`src/rtl/fsm_1100_pkg.sv`:
```
// Shared types and constants for the serial 1100 pattern detector.
package fsm_1100_pkg;

  // Each state records the longest prefix of 1100 seen so far.
  typedef enum logic [1:0] {
    S0 = 2'b00,
    S1 = 2'b01,
    S2 = 2'b10,
    S3 = 2'b11
  } state_t;

  localparam logic [3:0] PATTERN = 4'b1100;

endpackage

```
`src/rtl/fsm_1100_detector.sv`:
```
// Moore-style serial detector: one-cycle registered pulse after 1-1-0-0 is sampled.
// state_dbg_o exposes the current state for observation and checkers.
module fsm_1100_detector
  import fsm_1100_pkg::*;
(
  input  logic       clk,
  input  logic       rst,
  input  logic       bit_in,
  output logic       pattern_detected,
  output logic [1:0] state_dbg_o
);

  state_t state_q, state_d;
  logic   match_d;

  // Any input pattern not listed (including X/Z on bit_in) lands in S0 with no match.
  always_comb begin
    state_d = S0;
    match_d = 1'b0;
    case ({state_q, bit_in})
      {S0, 1'b0}: state_d = S0;
      {S0, 1'b1}: state_d = S1;
      {S1, 1'b0}: state_d = S0;
      {S1, 1'b1}: state_d = S2;
      {S2, 1'b0}: state_d = S3;
      {S2, 1'b1}: state_d = S2;
      {S3, 1'b0}: begin
        state_d = S0;
        match_d = 1'b1;
      end
      {S3, 1'b1}: state_d = S1;
      default:    state_d = S0;
    endcase
  end

  always_ff @(posedge clk) begin
    if (rst) begin
      state_q          <= S0;
      pattern_detected <= 1'b0;
    end else begin
      state_q          <= state_d;
      pattern_detected <= match_d;
    end
  end

  assign state_dbg_o = state_q;

  a_rst_clears: assert property (@(posedge clk)
    rst |=> (state_q == S0 && !pattern_detected));

  a_s0_0: assert property (@(posedge clk) (!rst && state_q == S0 && !bit_in) |=> state_q == S0);
  a_s0_1: assert property (@(posedge clk) (!rst && state_q == S0 &&  bit_in) |=> state_q == S1);
  a_s1_0: assert property (@(posedge clk) (!rst && state_q == S1 && !bit_in) |=> state_q == S0);
  a_s1_1: assert property (@(posedge clk) (!rst && state_q == S1 &&  bit_in) |=> state_q == S2);
  a_s2_0: assert property (@(posedge clk) (!rst && state_q == S2 && !bit_in) |=> state_q == S3);
  a_s2_1: assert property (@(posedge clk) (!rst && state_q == S2 &&  bit_in) |=> state_q == S2);
  a_s3_0: assert property (@(posedge clk) (!rst && state_q == S3 && !bit_in) |=> state_q == S0);
  a_s3_1: assert property (@(posedge clk) (!rst && state_q == S3 &&  bit_in) |=> state_q == S1);

  a_pulse: assert property (@(posedge clk)
    !rst |=> pattern_detected == $past(state_q == S3 && !bit_in));

endmodule

```
`config.mk`:
```
export PLATFORM = ihp-sg13g2
export DESIGN_NAME = fsm_1100_detector
export DESIGN_NICKNAME = d
export VERILOG_FILES = /design/src/rtl/fsm_1100_pkg.sv /design/src/rtl/fsm_1100_detector.sv
export SDC_FILE = /design/constraint.sdc
export NUM_CORES = 1
export LEC_CHECK = 0
export BUFFER_PORTS_ARGS = -buffer_cell sg13g2_buf_2
export CAP_MARGIN = 20
export CORE_AREA = 18 18 81 84
export CTS_BUF_LIST = sg13g2_buf_2 sg13g2_buf_4 sg13g2_buf_8
export CTS_CLUSTER_DIAMETER = 40
export DETAILED_ROUTE_END_ITERATION = 12
export DIE_AREA = 0 0 99 102
export SYNTH_ARGS = -nofsm -noshare
export SYNTH_HDL_FRONTEND = slang
export SYNTH_SLANG_ARGS = --single-unit
```
`constraint.sdc`:
```
create_clock -name clk -period 1.4 [get_ports clk]
set_clock_uncertainty 0.05 [all_clocks]
set_input_delay 0.28 -clock clk [delete_from_list [all_inputs] [get_ports clk]]
set_output_delay 0.28 -clock clk [all_outputs]
set_load 0.01 [all_outputs]
```
# == Word-level counts from Yosys, hierarchy flattened ==
# Index checks and enable logic that the tools add are counted.
# totals
wordCells,15
inputBits,3
ff_bits,3
# op_classes
n_reduce_logical,4
n_mux,2
n_eq_ne,7
# op_table
operator,count
3-bit == test (second input constant),4
2-bit one-hot mux with 4 select lines,1
3-bit by 2-bit == test with 1-bit output (second input constant),2
2-bit OR reduction,2
3-bit by 1-bit == test with 1-bit output (second input constant),1
3-bit logical NOT,1
3-bit OR reduction,1
1-bit 2-to-1 mux,1

# == Longest topological paths before layout ==
# Gate-level depths: netlist (run 1).
# logic_depth
word_depth,3
ltp_mapped,3

# == Least setup slack after synthesis (run 1) ==
# No wires, ideal clock.
# synth_path
kind,input to register
start,in bit_in
end,"reg state_q[0], in the netlist state_dbg_o[0]"
n_path_buf,0
path_stages,3
arrival_time_ns,0.521
setup_slack_ns,0.710
path_cell_list,xor2_1 > mux2_1 > nor2_2
# synth_between
elab_chain_cells,3
elab_cells_between_ends,12
cone_classes,7 x eq/ne; 1 x mux; 4 x reduce/logical
# synth_lines
item,line,source
"start, declared",fsm_1100_detector.sv:8,"input logic bit_in,"
3-bit == test (tied with other cells),fsm_1100_detector.sv:20,"case ({state_q, bit_in})"
3-bit OR reduction (no source line) / 2-bit OR reduction (equally long branches),-,
2-bit one-hot mux with 4 select lines *,fsm_1100_detector.sv:20,
"end signal, assigned",fsm_1100_detector.sv:41,state_q <= state_d;
"end, declared",fsm_1100_detector.sv:13,"state_t state_q, state_d;"
# Every way passes the cells marked *; elsewhere a longest branch is shown, timed or not.
# A chain may end at the register's enable or synchronous reset.

# == Worst setup path in the final report (run 1) ==
# layout_path
start,"reg state_q[0], in the netlist state_dbg_o[0]"
end,out state_dbg_o[0]
# layout_lines
item,line,source
"end, declared",fsm_1100_detector.sv:10,output logic [1:0] state_dbg_o
# No word-level cell between the ends.

==> impl_metrics.json, run 1 <==
{
  "rrSetupSlack_ps": 720,
  "diodes": 0,
  "vias": 108,
  "slowest_delay_ps": 230,
  "drv_cap": 0,
  "avgViaCountPerCell": 4.500,
  "numClockSinks": 3,
  "power_density_nw_per_um2": 607.8,
  "synth_top_area_cell": "dfrbpq_1",
  "crit_cells": 1,
  "dieHeight_um": 102,
  "status": "completed",
  "grt_pass1_wl_um": 748,
  "dpl-instance-area_um2": 313.9,
  "core-area_um2": 4010,
  "cts.clk_slew.worst_paths_ps": 30,
  "rows": 17,
  "crit_family": "flip-flops",
  "ctsResizeCount": 0,
  "die_w_um": 99,
  "reg2reg_to": "state_dbg_o[0]",
  "critPathKind": "reg2out",
  "cts_buffers": 3,
  "slew_violations": 0,
  "synth_top_area_share": 0.5786,
  "antenna_found_initial": 0,
  "final_cell_area_um2": 346.6,
  "syn_area_um2": 254.0,
  "clk_latency_ps": 130,
  "synth_cells": 13,
  "fin_tns_setup_ps": 0,
  "design.die.area_um2": 10100,
  "end_kind": "output pin",
  "wl_per_cell_um": 21.25,
  "rr_startpoint": "state_dbg_o[0]",
  "ys_types": 10,
  "area.growth.synth_to_final_pct": 36.43,
  "postCtsSetupBuffers": 0,
  "ir_drop_mv": 0.4699,
  "critical_path_required_ps": 1070,
  "cp-startpoint": "state_dbg_o[0]",
  "worst-r2r-cell-count": 3,
  "tightest_slew_ps": 114.2,
  "nNetsFinal": 28,
  "place_congestion": 0.4497,
  "wl_um": 510,
  "cts_tree": "done",
  "timing.fmax_mhz": 1224,
  "period_share": 0.5836,
  "synth.area.top_cells": "dfrbpq_1 (58%), mux2_1 (7.1%), nand2b_1 (7.1%), xor2_1 (5.7%), nand3b_1 (5.0%)",
  "grt_max_degree": 7,
  "critical_path.endpoint": "state_dbg_o[0]",
  "clockRootBuffer": "buf_2",
  "ctsHoldBuffers": 0,
  "path_cells": "buf_2",
  "start_util": 0.06335,
  "grt_pass1_vias": 105,
  "gr-usage-metal3": 0.01709,
  "io_pins": 6,
  "grtUsageTotal": 0.008239,
  "cts_buffer_depth": 2,
  "arrival_ps": 490,
  "metal4_usage": 0,
  "slew_headroom": 0.9545,
  "synth_area_per_cell_um2": 19.54,
  "period_needed_ps": 817.0,
  "busiest_layer": "Metal3",
  "route.detailed.drc": 0,
  "overflow": 0,
  "ys_seq_area_frac": 0.5786,
  "finalHoldViolCount": 0,
  "crit_path_top_delay_cell": "dfrbpq_1",
  "metal2_usage": 0.01551,
  "htreeDepth": 1,
  "hp-class": "in2reg",
  "drv_fanout": 0,
  "ys_seq_elements": 3,
  "port_buffers": 5,
  "critical_path_peak_fanout": 6,
  "firstDrtPassIters": 2,
  "final_antenna_net_count": 0,
  "num_tap_cells": 0,
  "worst-path-buf-inv": 1,
  "cp-start-kind": "flip-flop",
  "drive_gt1_frac": 0.3750,
  "rsz0062_at_grt": "no",
  "ys.warnings.count": 1,
  "drt_iter0_drc": 7,
  "setup_viol": 0,
  "leakage_nw": 227.9
}
worst min path at each step:
| stage | slack, ps | cells after the start | start | to |
|---|---|---|---|---|
| 4_1_cts | 230 | 2 | rst | state_dbg_o[0] |
| 3_5_place_dp | 260 | 2 | state_dbg_o[1] | pattern_detected |
| 5_1_grt | 230 | 2 | rst | state_dbg_o[0] |
| 2_1_floorplan | 260 | 2 | state_dbg_o[1] | pattern_detected |
| 6_report | 240 | 2 | rst | state_dbg_o[0] |
| 3_3_place_gp | 260 | 2 | state_dbg_o[1] | pattern_detected |
stage by stage:
step	setup WS, ps	std cells	utilization	hold WS [ps]	total power, mW
after global placement	620.7	20	0.07828	256.0	0.1404
after detailed placement	602.6	20	0.07828	262.6	0.1420
after global routing	538.0	24	0.08643	228.7	0.2219
after CTS	573.2	24	0.08643	230.6	0.2130
after floorplan	710.1	15	-	261.1	0.1340
final	583.0	24	0.08643	236.2	0.2106
Yosys cell counts, drive strengths merged:
master and instances:
nand3b 1, nand2b 2, xor2 1, a21oi 1, tiehi 1, nor3 1
nor2 1, dfrbpq 3, mux2 1, nand2 1
final cells by class:
type / instances / area (um2)
Fill cell: 315 / 3663
Sequential cell: 3 / 147.0
Multi-Input combinational cell: 9 / 99.79
Timing Repair Buffer: 5 / 45.36
Clock buffer: 3 / 27.22
Tie cell: 3 / 21.77
Clock inverter: 1 / 5.443
logic make-up (layout without fill, tap and decap cells):
| logic type | after synthesis | after routing | share of synthesized area |
|---|---|---|---|
| multiplexers | 1 | 1 | 0.07143 |
| XOR/XNOR | 1 | 1 | 0.05714 |
| AND/OR/NAND/NOR | 6 | 6 | 0.2286 |
| other | 1 | 3 | 0.02857 |
| buffers and inverters | 0 | 9 | 0 |
| flip-flops | 3 | 3 | 0.5786 |
| AO/OA/AOI/OAI | 1 | 1 | 0.03571 |
flip-flops by register name, indices dropped and copies added (netlist names):
name              cells
state_dbg_o           2
pattern_detected      1
cell usage in the layout, fill, tap and decap left out:
cell / synthesis / final
nor2_2: 1 / 1
nand3b_1: 1 / 1
xor2_1: 1 / 1
buf_2: 0 / 8
a21oi_1: 1 / 1
nand2b_1: 2 / 2
nor3_1: 1 / 1
mux2_1: 1 / 1
dfrbpq_1: 3 / 3
tiehi: 1 / 3
inv_1: 0 / 1
nand2_1: 1 / 1
power breakdown:
group | switching (mW) | total [mW] | internal [mW]
Clock | 0.0257 | 0.0698 | 0.0438
Sequential | 0.00330 | 0.124 | 0.121
Combinational | 0.00727 | 0.0167 | 0.00940
Total | 0.0363 | 0.211 | 0.174
per-layer routing:
metal | up-vias | wire, um | share of wire
Metal2 | 45 | 196 | 0.38
Metal5 | - | 0 | 0
Metal3 | 0 | 313 | 0.61
Metal4 | 0 | 0 | 0
Metal1 | 63 | - | -
Note: power is estimated with default switching activity, not from simulation.
==> run 2: changes to the inputs <==
Clock period 1.4 ns to 0.8 ns, I/O delays scaled along.
==> run 2 against run 1 <==
  * Final cell count stayed put
  * Critical path depth unchanged
  * Power increased by 76%
  * Non-clock buffer count unchanged
  * Cell area stayed put
  * Combinational power grew 70%
  * Core utilization stayed put
  * Clock power rose by 78%
  * Via count increased by 3.7%
  * Worst hold slack lost 130 ps
  * Highest routed layer unchanged
==> impl_metrics.json, run 2 (synthesis results as in run 1) <==
{
  "status": "completed",
  "drv_fanout": 0,
  "tightest_slew_ps": 114.7,
  "leakage_nw": 227.9,
  "critPathKind": "reg2out",
  "instances_no_fill": 24,
  "grtUsageTotal": 0.008865,
  "timing.fmax_mhz": 1426,
  "nFillCells": 314,
  "wl_um": 502,
  "slowest_delay_ps": 240,
  "final_cell_area_um2": 346.6,
  "place_congestion": 0.4513,
  "path_cells": "buf_2",
  "power_density_nw_per_um2": 1068,
  "preCtsSetupSlack_ps": 126.0,
  "dieHeight_um": 102,
  "period_needed_ps": 701.1,
  "final_antenna_net_count": 0,
  "worst-path-buf-inv": 1,
  "end_kind": "output pin",
  "overflow": 0,
  "ir_drop_mv": 0.7967,
  "largest_register_ffs": 2,
  "period_share": 0.8764,
  "drive_gt1_frac": 0.3750,
  "slew_headroom": 0.9543,
  "port_buffers": 5,
  "fin_tns_setup_ps": 0,
  "cts_buffers": 3,
  "avgViaCountPerCell": 4.667,
  "finalHoldViolCount": 0,
  "vias": 112,
  "cts_buffer_depth": 2,
  "drt_iter0_drc": 16,
  "arrival_ps": 490,
  "final_common_cell": "buf_2",
  "num_tap_cells": 0,
  "critical_path_required_ps": 590,
  "clk_latency_ps": 130,
  "io_pins": 6,
  "crit_path_top_delay_cell": "dfrbpq_1",
  "setup_viol": 0,
  "hpwl_um": 380.4,
  "htreeDepth": 1,
  "crit_family": "flip-flops",
  "place_inst": 20,
  "postCtsSetupBuffers": 0,
  "area.growth.synth_to_final_pct": 36.43,
  "grt_max_degree": 7,
  "clockRootBuffer": "buf_2",
  "wl_per_cell_um": 20.92,
  "diodes": 0,
  "grt_pass1_wl_um": 799,
  "cts.clk_slew.worst_paths_ps": 30,
  "cp-start-kind": "flip-flop",
  "ctsResizeCount": 0,
  "cts_tree": "done",
  "design.die.area_um2": 10100,
  "rrSetupSlack_ps": 130,
  "dpl-instance-area_um2": 313.9,
  "start_util": 0.06335,
  "ctsHoldBuffers": 0,
  "route.detailed.drc": 0,
  "core-area_um2": 4010,
  "firstDrtPassIters": 2,
  "fin_ws_ps": 98.89,
  "rows": 17,
  "hp-class": "in2reg",
  "antenna_found_initial": 0,
  "rsz0062_at_grt": "no",
  "numClockSinks": 3,
  "nNetsFinal": 28,
  "die_w_um": 99,
  "mostFrequentLayoutCells": "buf_2 (8), dfrbpq_1 (3), tiehi (3), nand2b_1 (2)",
  "grt_pass1_vias": 125,
  "drv_cap": 0,
  "slew_violations": 0,
  "critical_path_peak_fanout": 6
}
[run 2: cell counts in the layout (fill, tap and decap cells not counted)]
No cell type changed its count.
[run 2: final timing paths]
| path | cells after the start | end | startpoint |
|---|---|---|---|
| setup / recovery | 1 | state_dbg_o[0] | state_dbg_o[0] |
| hold / removal | 2 | state_dbg_o[0] | rst |
| setup reg to reg | 3 | state_dbg_o[0] | state_dbg_o[0] |
| hold reg to reg | 2 | pattern_detected | state_dbg_o[1] |
[run 2: power by group]
part,switching [mW],internal (mW)
clock network,0.0475,0.0768
registers,0.00583,0.211
logic,0.0120,0.0164
total,0.0653,0.305
[run 2: per-layer routing]
layer	track usage	routed length [um]	up-vias
Metal5	0	0	-
Metal4	0	0	0
Metal3	0.01784	312	0
Metal2	0.01740	189	48
Metal1	-	-	64
[run 2: metrics by stage]
stage                        util  hold WS [ps]  total power [mW]
after floorplan                 -         162.7            0.2345
after global placement    0.07828         244.9            0.2461
after detailed placement  0.07828         248.2            0.2479
after CTS                 0.08643         103.4            0.3750
after global routing      0.08643         97.89            0.3953
final                     0.08643         106.4            0.3702
[run 2: cell type report]
type / count / area, um2 / area share
tie: 3 / 21.77 / 0.06283
sequential: 3 / 147.0 / 0.4241
multi-input combinational: 9 / 99.79 / 0.2880
timing repair buffer: 5 / 45.36 / 0.1309
clock inverter: 1 / 5.443 / 0.01571
clock buffer: 3 / 27.22 / 0.07853
==> run 3: changes to the inputs <==
Settings changed: PLACE_DENSITY set to 0.3.
==> run 3 against run 2 <==
  * First-iteration DRC count decreased by 19%
  * Die area unchanged
  * Setup slack got worse by 5.2 ps
  * Maximum frequency decreased by 0.74%
  * Critical path depth unchanged
  * Highest routed layer unchanged
  * Via count decreased by 6.3%
  * Non-clock buffer count unchanged
==> impl_metrics.json, run 3 (synthesis results as in run 1) <==
{
  "status": "completed",
  "tightest_slew_ps": 119.9,
  "path_cells": "buf_2",
  "nNetsFinal": 28,
  "ctsResizeCount": 0,
  "rsz0062_at_grt": "no",
  "grt_pass1_vias": 112,
  "critPathKind": "reg2out",
  "final_common_cell": "buf_2",
  "worstHoldStart": "rst",
  "place_congestion": 0.4509,
  "critical_path_required_ps": 590,
  "clk_latency_ps": 140,
  "largest_register_ffs": 2,
  "crit_family": "flip-flops",
  "grt_max_degree": 7,
  "power.total_mw": 0.3709,
  "drt_iter0_drc": 13,
  "worst-r2r-cell-count": 3,
  "power_frac_comb": 0.076,
  "slew_headroom": 0.9522,
  "ir_drop_mv": 0.5142,
  "cts.clk_slew.worst_paths_ps": 30,
  "design.die.area_um2": 10100,
  "reg2reg_to": "state_dbg_o[0]",
  "area.growth.synth_to_final_pct": 36.43,
  "rrSetupSlack_ps": 120,
  "top_layer_used": "Metal3",
  "io_pins": 6,
  "cp-start-kind": "flip-flop",
  "port_buffers": 5,
  "pwr-share-seq": 0.587,
  "cp-startpoint": "state_dbg_o[0]",
  "overflow": 0,
  "hp-class": "in2reg",
  "wl_metal4_um": 0,
  "hold_depth": 2,
  "finalHoldViolCount": 0,
  "avgViaCountPerCell": 4.375,
  "internal_power_mw": 0.3047,
  "diodes": 0,
  "antenna_found_initial": 0,
  "cts_buffer_depth": 2,
  "drv_fanout": 0,
  "grtUsageTotal": 0.008761,
  "wl_um": 526,
  "route.metal3.wl_um": 319,
  "rows": 17,
  "end_kind": "output pin",
  "arrival_ps": 500,
  "leakage_nw": 227.1,
  "p_clk_frac": 0.337,
  "firstDrtPassIters": 2,
  "core-area_um2": 4010,
  "die_w_um": 99,
  "power_density_nw_per_um2": 1070,
  "vias": 105,
  "worst-path-buf-inv": 1,
  "cts_buffers": 3,
  "ctsHoldBuffers": 0,
  "rr_startpoint": "state_dbg_o[0]",
  "setup_viol": 0,
  "slowest_delay_ps": 240,
  "postCtsSetupBuffers": 0,
  "num_tap_cells": 0,
  "switching_share": 0.1778,
  "dieHeight_um": 102,
  "crit_path_top_delay_cell": "dfrbpq_1",
  "clockRootBuffer": "buf_2",
  "fin_tns_setup_ps": 0,
  "route.detailed.drc": 0,
  "htreeDepth": 1,
  "cts_tree": "done",
  "preCtsSetupSlack_ps": 116.9,
  "period_share": 0.8829,
  "drv_cap": 0,
  "drive_gt1_frac": 0.3750,
  "mostFrequentLayoutCells": "buf_2 (8), dfrbpq_1 (3), tiehi (3), nand2b_1 (2)",
  "power.net_switching_mw": 0.06594,
  "final_antenna_net_count": 0,
  "start_util": 0.06335,
  "metal2_length_um": 207,
  "min_to": "state_dbg_o[0]",
  "critical_path_peak_fanout": 6,
  "timing.fmax_mhz": 1416,
  "fin_ws_ps": 93.68,
  "grt_pass1_wl_um": 770,
  "numClockSinks": 3,
  "wl_per_cell_um": 21.92,
  "slew_violations": 0,
  "period_needed_ps": 706.3
}
## run 3: through the flow
step / instance area, um2 / utilization / instances / hold WS (ps)
2_1_floorplan: 268.5 / - / 15 / 162.7
3_3_place_gp: 313.9 / 0.07828 / 20 / 254.1
3_5_place_dp: 313.9 / 0.07828 / 20 / 251.1
4_1_cts: 346.6 / 0.08643 / 24 / 104.0
5_1_grt: 346.6 / 0.08643 / 24 / 96.37
6_report: 346.6 / 0.08643 / 24 / 106.0
## run 3: power by group through the flow
stage / Combinational (mW) / Clock, mW / Sequential (mW)
final: 0.0283 / 0.125 / 0.218
after global routing: 0.0314 / 0.143 / 0.219
after CTS: 0.0285 / 0.130 / 0.218
after detailed placement: 0.0285 / 0 / 0.220
after global placement: 0.0283 / 0 / 0.220
after floorplan: 0.0153 / 0 / 0.219
## run 3: worst max path at each step
stage	to	slack [ps]	depth (start not counted)
floorplan	state_dbg_o[0]	150	3
global placement	state_dbg_o[0]	130	4
detailed placement	state_dbg_o[0]	120	3
CTS	state_dbg_o[0]	80	1
global route	state_dbg_o[0]	40	1
finish	state_dbg_o[0]	90	1
## run 3: cell type report
class,instances,area [um2]
multi-input combinational,9,99.79
clock inverter,1,5.443
timing repair buffer,5,45.36
sequential,3,147.0
clock buffer,3,27.22
tie,3,21.77
fill,317,3663
## run 3: layer usage
metal   vias to the layer above  track usage
Metal4                        0            0
Metal5                        -            0
Metal1                       63            -
Metal2                       42      0.01410
Metal3                        0      0.02007
